<file path="config.mk">
export PLATFORM = asap7
export DESIGN_NAME = uart_frame_tx_sched
export DESIGN_NICKNAME = d
export VERILOG_FILES = /design/src/rtl/uart_tx_pkg.sv /design/src/rtl/uart_frame_tx_sched.sv
export SDC_FILE = /design/constraint.sdc
export NUM_CORES = 1
export LEC_CHECK = 0
export BUFFER_PORTS_ARGS = -buffer_cell BUFx2_ASAP7_75t_R
export CORE_MARGIN = 1.2
export CORE_UTILIZATION = 40
export CORNER = BC
export DETAILED_ROUTE_END_ITERATION = 8
export GPL_TIMING_DRIVEN = 0
export PLACE_DENSITY = 0.69
export RECOVER_POWER = 50
export SYNTH_ARGS = -nofsm -noshare
export SYNTH_HDL_FRONTEND = slang
export SYNTH_SLANG_ARGS = --single-unit
</file>
<file path="constraint.sdc">
# times in ps, capacitances in fF
create_clock -name clk -period 260 [get_ports clk]
set_clock_uncertainty 10 [all_clocks]
set_input_delay 26 -clock clk [delete_from_list [all_inputs] [get_ports clk]]
set_output_delay 26 -clock clk [all_outputs]
set_load 2 [all_outputs]
</file>
<file path="src/rtl/uart_tx_pkg.sv">
// Shared definitions for the UART frame transmit path: scheduler states and framing constants.
package uart_tx_pkg;

   localparam int unsigned FRAME_BYTES = 5160;
   localparam logic [7:0]  SYNC0       = 8'hAA;
   localparam logic [7:0]  SYNC1       = 8'h55;

   typedef enum logic [3:0] {
      StIdle,
      StHdr0,
      StHdr1,
      StLenHi,
      StLenLo,
      StPayRd,
      StPayCap,
      StPayPush,
      StCksum,
      StDone
   } tx_sched_state_t;

endpackage

</file>
<file path="src/rtl/uart_frame_tx_sched.sv">
// Streams one framed packet (sync, length, RAM payload, XOR checksum) into the UART TX FIFO
// per frame tick, with one queued request and a saturating drop counter.
module uart_frame_tx_sched #(
   parameter int unsigned FRAME_BYTES = uart_tx_pkg::FRAME_BYTES,
   parameter int unsigned ADDR_W      = (FRAME_BYTES > 1) ? $clog2(FRAME_BYTES) : 1,
   parameter logic [7:0]  SYNC0       = uart_tx_pkg::SYNC0,
   parameter logic [7:0]  SYNC1       = uart_tx_pkg::SYNC1
) (
   input  logic              clk,
   input  logic              reset,
   input  logic              frame_tick,
   output logic              ram_re,
   output logic [ADDR_W-1:0] ram_addr,
   input  logic [7:0]        ram_rdata,
   input  logic              fifo_full,
   output logic              fifo_push,
   output logic [7:0]        fifo_data,
   output logic              busy,
   output logic              frame_done,
   output logic [7:0]        drop_cnt
);
   import uart_tx_pkg::*;

   localparam logic [15:0]       LEN      = 16'(FRAME_BYTES);
   localparam logic [ADDR_W-1:0] LAST_IDX = ADDR_W'(FRAME_BYTES - 1);

   tx_sched_state_t   state_q;
   logic              pending_q;
   logic [7:0]        cksum_q;
   logic [7:0]        hold_q;
   logic [ADDR_W-1:0] idx_q;
   logic [7:0]        drop_q;
   logic              push_state;

   always_ff @(posedge clk or negedge reset) begin
      if (!reset) begin
         state_q   <= StIdle;
         pending_q <= 1'b0;
         cksum_q   <= 8'h00;
         hold_q    <= 8'h00;
         idx_q     <= '0;
         drop_q    <= 8'h00;
      end else begin
         // DONE counts as busy, so a tick there queues rather than starting directly.
         if (frame_tick && state_q != StIdle) begin
            if (!pending_q) begin
               pending_q <= 1'b1;
            end else if (drop_q != 8'hFF) begin
               drop_q <= drop_q + 8'd1;
            end
         end

         unique case (state_q)
            StIdle: begin
               if (frame_tick || pending_q) begin
                  state_q <= StHdr0;
                  cksum_q <= 8'h00;
                  idx_q   <= '0;
                  if (pending_q && !frame_tick) pending_q <= 1'b0;
               end
            end
            StHdr0:  if (!fifo_full) state_q <= StHdr1;
            StHdr1:  if (!fifo_full) state_q <= StLenHi;
            StLenHi: if (!fifo_full) state_q <= StLenLo;
            StLenLo: if (!fifo_full) state_q <= StPayRd;
            StPayRd: state_q <= StPayCap;
            StPayCap: begin
               hold_q  <= ram_rdata;
               state_q <= StPayPush;
            end
            StPayPush: begin
               if (!fifo_full) begin
                  cksum_q <= cksum_q ^ hold_q;
                  if (idx_q == LAST_IDX) begin
                     idx_q   <= '0;
                     state_q <= StCksum;
                  end else begin
                     idx_q   <= idx_q + 1'b1;
                     state_q <= StPayRd;
                  end
               end
            end
            StCksum: if (!fifo_full) state_q <= StDone;
            StDone: begin
               cksum_q <= 8'h00;
               state_q <= StIdle;
            end
            default: state_q <= StIdle;
         endcase
      end
   end

   // Push must react to fifo_full in the same cycle, so it is decoded rather than registered.
   always_comb begin
      push_state = 1'b0;
      fifo_data  = 8'h00;
      unique case (state_q)
         StHdr0:    begin push_state = 1'b1; fifo_data = SYNC0;      end
         StHdr1:    begin push_state = 1'b1; fifo_data = SYNC1;      end
         StLenHi:   begin push_state = 1'b1; fifo_data = LEN[15:8];  end
         StLenLo:   begin push_state = 1'b1; fifo_data = LEN[7:0];   end
         StPayPush: begin push_state = 1'b1; fifo_data = hold_q;     end
         StCksum:   begin push_state = 1'b1; fifo_data = cksum_q;    end
         default:   ;
      endcase
   end

   assign fifo_push  = push_state && !fifo_full;
   assign ram_re     = (state_q == StPayRd);
   assign ram_addr   = ram_re ? idx_q : '0;
   assign busy       = (state_q != StIdle) && (state_q != StDone);
   assign frame_done = (state_q == StDone);
   assign drop_cnt   = drop_q;

endmodule

</file>
# After elaboration in Yosys (flattened, before gate mapping)
# Cells that the tools add are included.
word_totals:
  out_inout_bits: 33
  elab_cells: 67
  ff_bits: 42
  in_bits: 12
op_classes:
  addsub: 2
  eq_ne: 19
  reduce_logical: 16
  mux: 23
  bitwise_logic: 1
ops:
  columns: ["operator", "count"]
  rows:
  - ["13-bit two-way mux", 4]
  - ["8-bit case mux with 6 select lines", 1]
  - ["4-bit case mux with 9 select lines", 1]
  - ["4-bit two-way mux", 8]
  - ["13-bit case mux with 2 select lines", 1]
  - ["8-bit case mux with 3 select lines", 1]
  - ["4-bit by 3-bit equality test with 1-bit output (second input constant)", 4]
  - ["8-bit two-way mux", 2]
  - ["2-bit != test (second input constant)", 7]
  - ["13-bit by 1-bit adder with 13-bit output (second input constant)", 1]
  - ["13-bit equality test (second input constant)", 1]
  - ["3-bit AND reduction", 3]
  - ["8-bit by 1-bit adder with 8-bit output (second input constant)", 1]
  - ["4-bit by 2-bit equality test with 1-bit output (second input constant)", 2]
  - ["4-bit equality test (second input constant)", 2]
  - ["8-bit != test (second input constant)", 1]
  - ["8-bit XOR", 1]
  - ["7-bit AND reduction", 1]
  - ["6-bit OR reduction", 1]
  - ["1-bit two-way mux", 5]
  - ["4-bit by 1-bit equality test with 1-bit output (second input constant)", 1]
  - ["1-bit logical AND", 4]
  - ["4-bit logical NOT", 1]
  - ["4-bit != test (second input constant)", 1]
  - ["other kinds (5)", 6]

# Depth between registers and ports, before layout
# Gate-level depths: netlist (run 1).
logic_depth:
  ltp_word: 6
  mapped_depth: 7
  mapped_depth_nobuf: 5

# Least setup slack after synthesis (run 1)
# Ideal clock, no wire load.
synth_path:
  path_kind: "register to register"
  from: "register idx_q[4]"
  to: "register idx_q[12]"
  n_path_buf: 1
  setup_slack_ps: 54.8
  t_arrival_ps: 180.6
  synth_period_minus_slack_ps: 205.2
  stages_incl_launch_ff: 7
  setup_time_ps: 14.6
  t_required_ps: 235.4
  cell_sequence: "DFFASRHQNx1 BUFx6f OR5x1 OR4x2 NOR2x1 AND5x1 AO21x2"
synth_between:
  elab_chain_cells: 4
  word_cells_on_any_way: 5
  classes_between: "add/sub (1); eq/ne (1); mux (3)"
synth_rtl:
  columns: ["element", "line", "rtl"]
  rows:
  - ["start, declared", "uart_frame_tx_sched.sv:31", "logic [ADDR_W-1:0] idx_q;"]
  - ["start signal, assigned", "uart_frame_tx_sched.sv:78", "idx_q <= idx_q + 1'b1;"]
  - ["13-bit by 1-bit adder with 13-bit output or 13-bit equality test (tied branches)", "uart_frame_tx_sched.sv:78, uart_frame_tx_sched.sv:74", null]
  - ["13-bit two-way mux *", "uart_frame_tx_sched.sv:74", "if (idx_q == LAST_IDX) begin"]
  - ["13-bit two-way mux *", "uart_frame_tx_sched.sv:72", "if (!fifo_full) begin"]
  - ["13-bit case mux with 2 select lines *", "uart_frame_tx_sched.sv:53", "unique case (state_q)"]
# Mark *: on every way between the ends. The rest lies on a longest branch, timed or not. The select of a mux whose other input is x is not followed.
# A chain may end at the register's enable or synchronous reset.

# Final worst setup path (run 1)
layout_path:
  from: "register state_q[1]"
  to: "output fifo_data[5]"
layout_between:
  elab_chain_cells: 2
  word_cells_on_any_way: 7
  classes_between: "eq/ne (6); mux (1)"
layout_rtl:
  columns: ["element", "line", "rtl"]
  rows:
  - ["start, declared", "uart_frame_tx_sched.sv:27", "tx_sched_state_t state_q;"]
  - ["start signal, assigned", "uart_frame_tx_sched.sv:37", "state_q <= StIdle;"]
  - ["start signal, assigned", "uart_frame_tx_sched.sv:56", "state_q <= StHdr0;"]
  - ["start signal, assigned", "uart_frame_tx_sched.sv:62", "StHdr0: if (!fifo_full) state_q <= StHdr1;"]
  - ["4-bit equality test (tied with other cells)", "uart_frame_tx_sched.sv:97", "unique case (state_q)"]
  - ["8-bit case mux with 6 select lines *", "uart_frame_tx_sched.sv:97", null]
  - ["end, declared", "uart_frame_tx_sched.sv:17", "output logic [7:0] fifo_data,"]
# Mark *: on every way between the ends. The rest lies on a longest branch, timed or not.

==> results of run 1 <==
==> path summary, 6_finish.rpt <==
check	from	cells past startpoint	slack (ps)	to
worst min register to register	drop_cnt[7]	1	35	drop_cnt[7]
worst max-delay path	state_q[1]	6	11	fifo_data[5]
worst max register to register	state_q[2]	8	39	idx_q[1]
min in group clk	fifo_full	3	3	cksum_q[3]
max in group asynchronous	reset	1	214	idx_q[1]
worst min-delay path	reset	1	0.9	hold_q[0]
==> final cells by class <==
class | instances | area (um^2)
Timing Repair Buffer | 64 | 4.71
Clock buffer | 7 | 0.510
Fill cell | 545 | 47.2
Tap cell | 72 | 2.10
Multi-Input combinational cell | 195 | 20.0
Inverter | 30 | 1.36
Sequential cell | 42 | 15.9
Tie cell | 42 | 1.84
Buffer | 19 | 1.91
==> cell usage in the layout, fill, tap and decap left out, types with 9 or more instances in the layout <==
master	count
DFFASRHQNx1	42
INVx1	27
NOR2x1	29
TIEHIx1	42
OR4x1	9
AO21x1	33
OAI21x1	15
NAND2x1	11
BUFx2	75
OA21x2	21
OR3x1	12
==> repair_timing <==
action                                  CTS  global route
hold buffers                             17             0
hold endpoints to repair                  9             0
setup buffers                             3             0
resized for setup                         5             4
endpoints found under the setup margin   12            12
==> Yosys cell counts (2+ instances only) <==
master       number
DFFASRHQNx1      42
AO21x1           33
INVx1            29
NOR2x1           29
OA21x2           21
OAI21x1          15
OR3x1            13
NAND2x1          12
BUFx2             9
OR4x1             9
AND2x2            8
OR2x2             8
BUFx3             6
OAI22x1           6
AND4x1            5
AO21x2            4
AO32x1            4
AND3x1            3
AOI21x1           3
BUFx6f            3
NOR3x1            3
XNOR2x2           3
AO22x1            2
BUFx4f            2
MAJx2             2
OA211x2           2
OR5x1             2
XOR2x2            2
==> metrics by stage <==
stage	instance area, um^2	utilization [%]
floorplan	40.8	-
global placement	46.1	48.3
detailed placement	46.1	48.3
CTS	48.3	50.5
global route	48.3	50.6
finish	48.3	50.6
==> state kept, by name (all words and copies together), names as in the netlist <==
register / count
cksum_q: 8
drop_cnt: 8
hold_q: 8
idx_q: 13
pending_q: 1
state_q: 4
==> logic make-up (layout without fill, tap and decap cells) <==
logic type | after synthesis | after routing
adder cells (fa/ha/maj) | 2 | 2
AND/OR/NAND/NOR | 95 | 95
other | 1 | 42
AO/OA/AOI/OAI | 92 | 92
XOR/XNOR | 6 | 6
flip-flops | 42 | 42
buffers and inverters | 50 | 120
==> power groups by stage <==
stage	Clock, mW	Combinational (mW)	Sequential [mW]
final	0.110	0.860	0.430
after floorplan	0	0.699	0.428
after detailed placement	0	0.835	0.438
after CTS	0.114	0.859	0.430
after global routing	0.120	0.901	0.437
after global placement	0	0.828	0.437
==> worst reg2reg max path, stage by stage (launching register included) <==
cell and delay (ps):
DFFASRHQNx1 48, BUFx3 17, OR2x2 21, OR4x1 30, BUFx6f 16, AO21x1 22
BUFx6f 18, AO21x1 20, OA21x2 16
==> per-layer routing <==
layer	GRT usage, %	vias to the layer above	share of wire [%]
M3	13.2	148	52
M6	0	0	0
M1	-	1162	-
M2	14.0	1576	37
M7	0	-	0
M5	1.88	0	3.7
M4	1.91	30	7.7
==> flow_summary.toml, run 1 <==
[run_status]
outcome = "completed"

[synth]
synth.distinct_cells = 36
async_flop_share_pct = 100
synthTopCellsByArea = "DFFASRHQNx1 (41%), AO21x1 (7.4%), NOR2x1 (6.5%), OA21x2 (5.5%), OAI21x1 (4.5%)"
synth_fa_ha_area_share_pct = 0.673
ys.flop_type = "DFFASRHQNx1"
synth-xor-area-share_pct = 2.50
synth.yosys.seq_area_share_pct = 40.8
synth_comb_area_leader = "compound AO/OA/AOI/OAI gates"
ys_warn_count = 1
synth.top_cell.area_share_pct = 40.8
syn_area_per_cell_um2 = 0.135
synth_top_area_cell = "DFFASRHQNx1"
postSynthCellCount = 288
synth_simple_gate_area_share_pct = 22.8
synth-compound-area-share_pct = 25.0
synth_seq_cells = 42
netlist_area_um2 = 39.0

[timing]
setup_viol = 0
worst_pin_slew_ps = 137
slew_violations = 0
finalCriticalPeriod_ps = 249
worst_slack_ps = 10.7
slew_headroom_pct = 57.1
fin_setup_tns_ps = 0
fin_crit_sh_pct = 95.9
hold_violations = 0
hold-worst-slack_ps = 0.934
rsz0062_at_grt = "false"
fmax_mhz = 4010

[cts]
cts_buffer_depth = 2
clk_latency_ps = 39
h-tree-depth = 2
cts_sinks = 42
cts_tree = "done"
cts.clk_slew.worst_paths_ps = 28
cts_root_buf = "BUFx2"
numCtsBuffers = 5

[routing]
drc = 0
vias = 2916
route.m3.wl_um = 393
m2Wirelength_um = 281
drt_pre_antenna_iters = 2
wl_m4_um = 59
wirelength_um = 763
ant_nets = 0
wl_per_cell_um = 1.62
drt_iter0_markers = 64
vias_per_cell = 6.19

[global_routing]
grt_use_total_pct = 6.37
grt-ovfl-total = 0
grt_pass1_vias = 2810
grt_max_degree = 43
grt_pass1_wl_um = 1260

[floorplan]
num_io_pins = 45
initial_core_util_pct = 40.8
die_w_um = 12.3
chipHeight_um = 12.3
dieArea_um2 = 151
core_area_um2 = 95.5
placementRows = 36

[setup_path]
critPathMaxFanout = 10
cp-end-kind = "output port"
critPathLaunchType = "register"
max_stage_delay_ps = 46
path_buf_inv = 4
crit_required_ps = 224
critPathTopFamily = "buffers and inverters"
cp_slowest_cell = "DFFASRHQNx1"
cp.arrival_ps = 213
path_cells = "BUFx3, INVx2, AND4x2, BUFx6f, AO22x1, BUFx2"
critPathKind = "register to output port"

[pwr]
swShare_pct = 42.7
power_switching_mw = 0.598
power_frac_clock_pct = 7.9
power-per-cell-area_nw_per_um2 = 29000
power_frac_seq_pct = 30.7
p_comb_share_pct = 61.4
peakVddDrop_v = 0.00525
internal-power_mw = 0.801
leakage_nw = 24.2
total_power_mw = 1.40

[final_layout]
fin_nets = 411
syn2layout_area_growth_pct = 23.8
n_antenna_cell = 0
stdcell_count = 471
drive_gt1_share_pct = 37.3

[placed_design]
gp_congestion = 0.529
placed_cells = 445
pre_cts_ws_ps = 29.4
portBuffers = 44
hpwlAfterDp_um = 566

[run]
max_cap_violations = 0

[min_path]
hold_class = "input port to async pin"
(Power assumes the default switching activity.)
==> inputs of run 2 (changes only) <==
--- a/config.mk
+++ b/config.mk
@@ -13,6 +13,7 @@
 export GPL_TIMING_DRIVEN = 0
 export PLACE_DENSITY = 0.69
 export RECOVER_POWER = 50
+export SKIP_CTS_REPAIR_TIMING = 1
 export SYNTH_ARGS = -nofsm -noshare
 export SYNTH_HDL_FRONTEND = slang
 export SYNTH_SLANG_ARGS = --single-unit
==> constraint.sdc (replaced) <==
# times in ps, capacitances in fF
create_clock -name clk -period 260 [get_ports clk]
set_clock_uncertainty 10 [all_clocks]
set_input_delay 65 -clock clk [delete_from_list [all_inputs] [get_ports clk]]
set_output_delay 65 -clock clk [all_outputs]
set_load 2 [all_outputs]
==> run 2 against run 1 <==
Compared with the run above: wire length is 2.4% higher; cell count shrank 0.21%; via count up 0.58%; critical path depth increased by 1; the run now ends with negative setup slack unresolved; core utilization increased by 1.6 points.
==> flow_summary.toml, run 2 (synthesis results as in run 1) <==
[setup_path]
path_cells = "BUFx6f, BUFx6f, XOR2x2, AND2x4, AO21x1, AO22x1, BUFx3"
cp.arrival_ps = 206
crit_required_ps = 185
crit_top_cell = "BUFx6f"
cp_slowest_cell = "DFFASRHQNx1"
path_buf_inv = 3
critPathMaxFanout = 7
max_stage_delay_ps = 52
critPathTopFamily = "flip-flops"
critPathLaunchType = "register"
critPathKind = "register to output port"
cp-end-kind = "output port"

[routing]
wirelength_um = 781
vias_per_cell = 6.24
drc = 0
drt_pre_antenna_iters = 3
drt_iter0_markers = 63
vias = 2933
wl_per_cell_um = 1.66
ant_nets = 0

[timing]
setup_viol = 23
finalCriticalPeriod_ps = 281
worst_pin_slew_ps = 138
fin_setup_tns_ps = -302
hold_violations = 0
fin_crit_sh_pct = 108
slew_violations = 0
worst_slack_ps = -20.6
slew_headroom_pct = 57.0
rsz0062_at_grt = "true"
fmax_mhz = 3560

[run]
max_cap_violations = 0

[placed_design]
portBuffers = 44
placed_cells = 445
gp_congestion = 0.529
hpwlAfterDp_um = 566

[floorplan]
dieArea_um2 = 151
die_w_um = 12.3
placementRows = 36
initial_core_util_pct = 40.8
num_io_pins = 45
core_area_um2 = 95.5
chipHeight_um = 12.3

[global_routing]
grt_pass1_vias = 2705
grt_use_total_pct = 6.23
grt_max_degree = 43
grt_pass1_wl_um = 1230
grt-ovfl-total = 0

[pwr]
power-per-cell-area_nw_per_um2 = 30100
leakage_nw = 26.7
peakVddDrop_v = 0.00578

[final_layout]
largest_reg_flops = 13
n_antenna_cell = 0
regMostFlops = "idx_q"
fin_nets = 410
stdcell_count = 470
syn2layout_area_growth_pct = 27.8
drive_gt1_share_pct = 40.5
final_cell_mix = "BUFx2 (42), DFFASRHQNx1 (42), TIEHIx1 (42)"

[cts]
cts_sinks = 42
cts_buffer_depth = 2
cts_root_buf = "BUFx2"
h-tree-depth = 2
numCtsBuffers = 5
clk_latency_ps = 39
cts_tree = "done"
cts.clk_slew.worst_paths_ps = 27

[run_status]
violations = "negative setup slack"
outcome = "finished, violations left"

[min_path]
hold_class = "input port to register"
[run 2: cell type report]
class | count | area [um^2]
multi-input combinational | 195 | 20.7
sequential | 42 | 15.9
clock buffer | 7 | 0.510
tap | 72 | 2.10
inverter | 30 | 1.40
timing repair buffer | 63 | 5.34
fill | 535 | 45.7
tie | 42 | 1.84
buffer | 19 | 2.03
[run 2: path summary, 6_finish.rpt]
kind | start | endpoint | slack, ps | cells past startpoint
max | state_q[2] | fifo_data[3] | -21 | 7
max reg2reg | state_q[1] | idx_q[1] | 36 | 8
min reg2reg | drop_cnt[7] | drop_cnt[7] | 35 | 1
min | ram_rdata[2] | hold_q[2] | 25 | 2
min in group asynchronous | reset | cksum_q[5] | 39 | 1
max in group asynchronous | reset | cksum_q[7] | 175 | 1
[run 2: power by group]
part | internal (mW) | leakage [nW] | switching (mW)
Clock | 0.0359 | 0.304 | 0.0737
Combinational | 0.496 | 21.7 | 0.461
Sequential | 0.335 | 4.67 | 0.0981
[run 2: layer usage]
metal  routed length (um)  GRT usage [%]
M7                      0              0
M6                      0              0
M5                     30           1.94
M4                     65           1.96
M3                    402           12.7
M2                    282           13.8
[run 2: worst register-to-register path: cells and delay by family, from the launching register on]
family          cells  stage delay, ps
compound gates      3              57
buf+inv             3              53
simple gates        2              53
flops               1              49
[run 2: per-stage QoR]
stage / power, mW / area [um^2] / util (%) / hold slack [ps] / worst slack [ps]
2_1_floorplan: 1.13 / 40.8 / - / 32.9 / 16.8
3_3_place_gp: 1.26 / 46.1 / 48.3 / 34.8 / -8.94
3_5_place_dp: 1.27 / 46.1 / 48.3 / 34.7 / -9.59
4_1_cts: 1.38 / 46.6 / 48.8 / 23.8 / -58.1
5_1_grt: 1.56 / 49.8 / 52.2 / 21.5 / -29.6
6_report: 1.50 / 49.8 / 52.2 / 24.7 / -20.6
==> inputs of run 3 (changes only) <==
--- a/config.mk
+++ b/config.mk
@@ -7,11 +7,12 @@
 export LEC_CHECK = 0
 export BUFFER_PORTS_ARGS = -buffer_cell BUFx2_ASAP7_75t_R
 export CORE_MARGIN = 1.2
-export CORE_UTILIZATION = 40
+export CORE_UTILIZATION = 55
 export CORNER = BC
 export DETAILED_ROUTE_END_ITERATION = 8
 export GPL_TIMING_DRIVEN = 0
-export PLACE_DENSITY = 0.69
+export MAX_ROUTING_LAYER = M5
+export PLACE_DENSITY = 0.87
 export RECOVER_POWER = 50
 export SKIP_CTS_REPAIR_TIMING = 1
 export SYNTH_ARGS = -nofsm -noshare
==> run 3 against run 2 <==
Compared with the run above: the run still ends with negative setup slack unresolved; cell count is 3.6% lower; core utilization is 19 points higher; hold slack better by 0.19 ps; sequential power hardly changed; total power is 1.5% lower; critical endpoint is now fifo_data[5].
==> flow_summary.toml, run 3 (synthesis results as in run 1) <==
[run_status]
outcome = "finished, violations left"
violations = "negative setup slack"

[global_routing]
grt_pass1_vias = 2675
grt_pass1_wl_um = 1180
grt_use_total_pct = 10.2
grt-ovfl-total = 0
grt_max_degree = 43

[run]
max_cap_violations = 0

[final_layout]
largest_reg_flops = 13
regMostFlops = "idx_q"
final_common_cell = "BUFx2"
stdcell_count = 453
nFillCells = 352
final_cell_mix = "BUFx2 (49), DFFASRHQNx1 (42), TIEHIx1 (42)"
drive_gt1_share_pct = 36.6
fin_area_um2 = 48.1
n_antenna_cell = 0
fin_util_pct = 71.0
fin_nets = 405
syn2layout_area_growth_pct = 23.4

[routing]
ant_nets = 0
wirelength_um = 744
vias = 2914
route.m3.wl_um = 386
drt_pre_antenna_iters = 3
m2Wirelength_um = 263
drt_iter0_markers = 98
vias_per_cell = 6.43
wl_per_cell_um = 1.64
highest_layer = "M5"
wl_m4_um = 66
drc = 0

[setup_path]
crit_required_ps = 185
rr_worst_depth = 8
critPathLaunchType = "register"
cp.arrival_ps = 205
critPathKind = "register to output port"
cp-end-kind = "output port"
critPathMaxFanout = 6

[cts]
cts_sinks = 42
cts_root_buf = "BUFx2"
cts_tree = "done"
cts.clk_slew.worst_paths_ps = 27
h-tree-depth = 2
cts_buffer_depth = 2
numCtsBuffers = 5
clk_latency_ps = 39

[floorplan]
initial_core_util_pct = 57.5
num_io_pins = 45
chipHeight_um = 10.8
dieArea_um2 = 117
die_w_um = 10.8
core_area_um2 = 67.8
placementRows = 30

[timing]
finalCriticalPeriod_ps = 280
hold_violations = 0
fin_crit_sh_pct = 108
slew_headroom_pct = 51.5
setup_viol = 23
worst_slack_ps = -19.8
fin_setup_tns_ps = -392
fmax_mhz = 3570
worst_pin_slew_ps = 155
rsz0062_at_grt = "true"
hold-worst-slack_ps = 24.9
slew_violations = 0

[placed_design]
pre_cts_ws_ps = -7.90
placed_cells = 433
hpwlAfterDp_um = 540
portBuffers = 44
gp_congestion = 0.655
placed_area_um2 = 45.8

[pwr]
total_power_mw = 1.48
leakage_nw = 25.1
peakVddDrop_v = 0.00790
power-per-cell-area_nw_per_um2 = 30700

[min_path]
hold_depth = 2
hold_class = "input port to register"
==> run 3: cell types whose count changed in the layout (fill, tap and decap cells not counted), sizes merged <==
cell	previous run	this run
BUF	89	84
==> run 3: final cells by class <==
class | instances | area [um^2] | share of cell area [%]
clock buffers | 7 | 0.510 | 1.06
repair buffers | 58 | 4.67 | 9.69
inverters | 30 | 1.41 | 2.94
multi-input cells | 195 | 20.0 | 41.6
well taps | 60 | 1.75 | 3.63
plain buffers | 19 | 2.01 | 4.18
tie cells | 42 | 1.84 | 3.82
flip-flops and latches | 42 | 15.9 | 33.1
==> run 3: final timing paths <==
kind                                    from      endpoint  slack (ps)
worst min-delay path            ram_rdata[4]     hold_q[4]          25
max in group asynchronous              reset    cksum_q[4]         169
worst max-delay path              state_q[2]  fifo_data[5]         -20
min in group asynchronous              reset   drop_cnt[6]          28
worst max register to register    state_q[0]      idx_q[1]          39
worst min register to register   drop_cnt[7]   drop_cnt[7]          36
==> run 3: critical path, cell delays in order, from the launching register on <==
cell and delay (ps):
DFFASRHQNx1 53, BUFx6f 21, BUFx6f 13, XOR2x2 18, AND2x4 13, AO21x1 15
AO22x1 18, BUFx3 14
==> run 3: per-layer routing <==
layer  vias to the layer above  GRT usage (%)
M7                           -              -
M2                        1569           17.0
M6                           0              -
M4                          34           2.16
M3                         160           16.4
M1                        1151              -
M5                           0           2.32
==> run 3: power by group <==
group	leakage (nW)	switching (mW)	internal, mW	total [mW]
Sequential	4.67	0.0993	0.335	0.434
Clock	0.304	0.0741	0.0359	0.110
Combinational	20.1	0.445	0.488	0.933
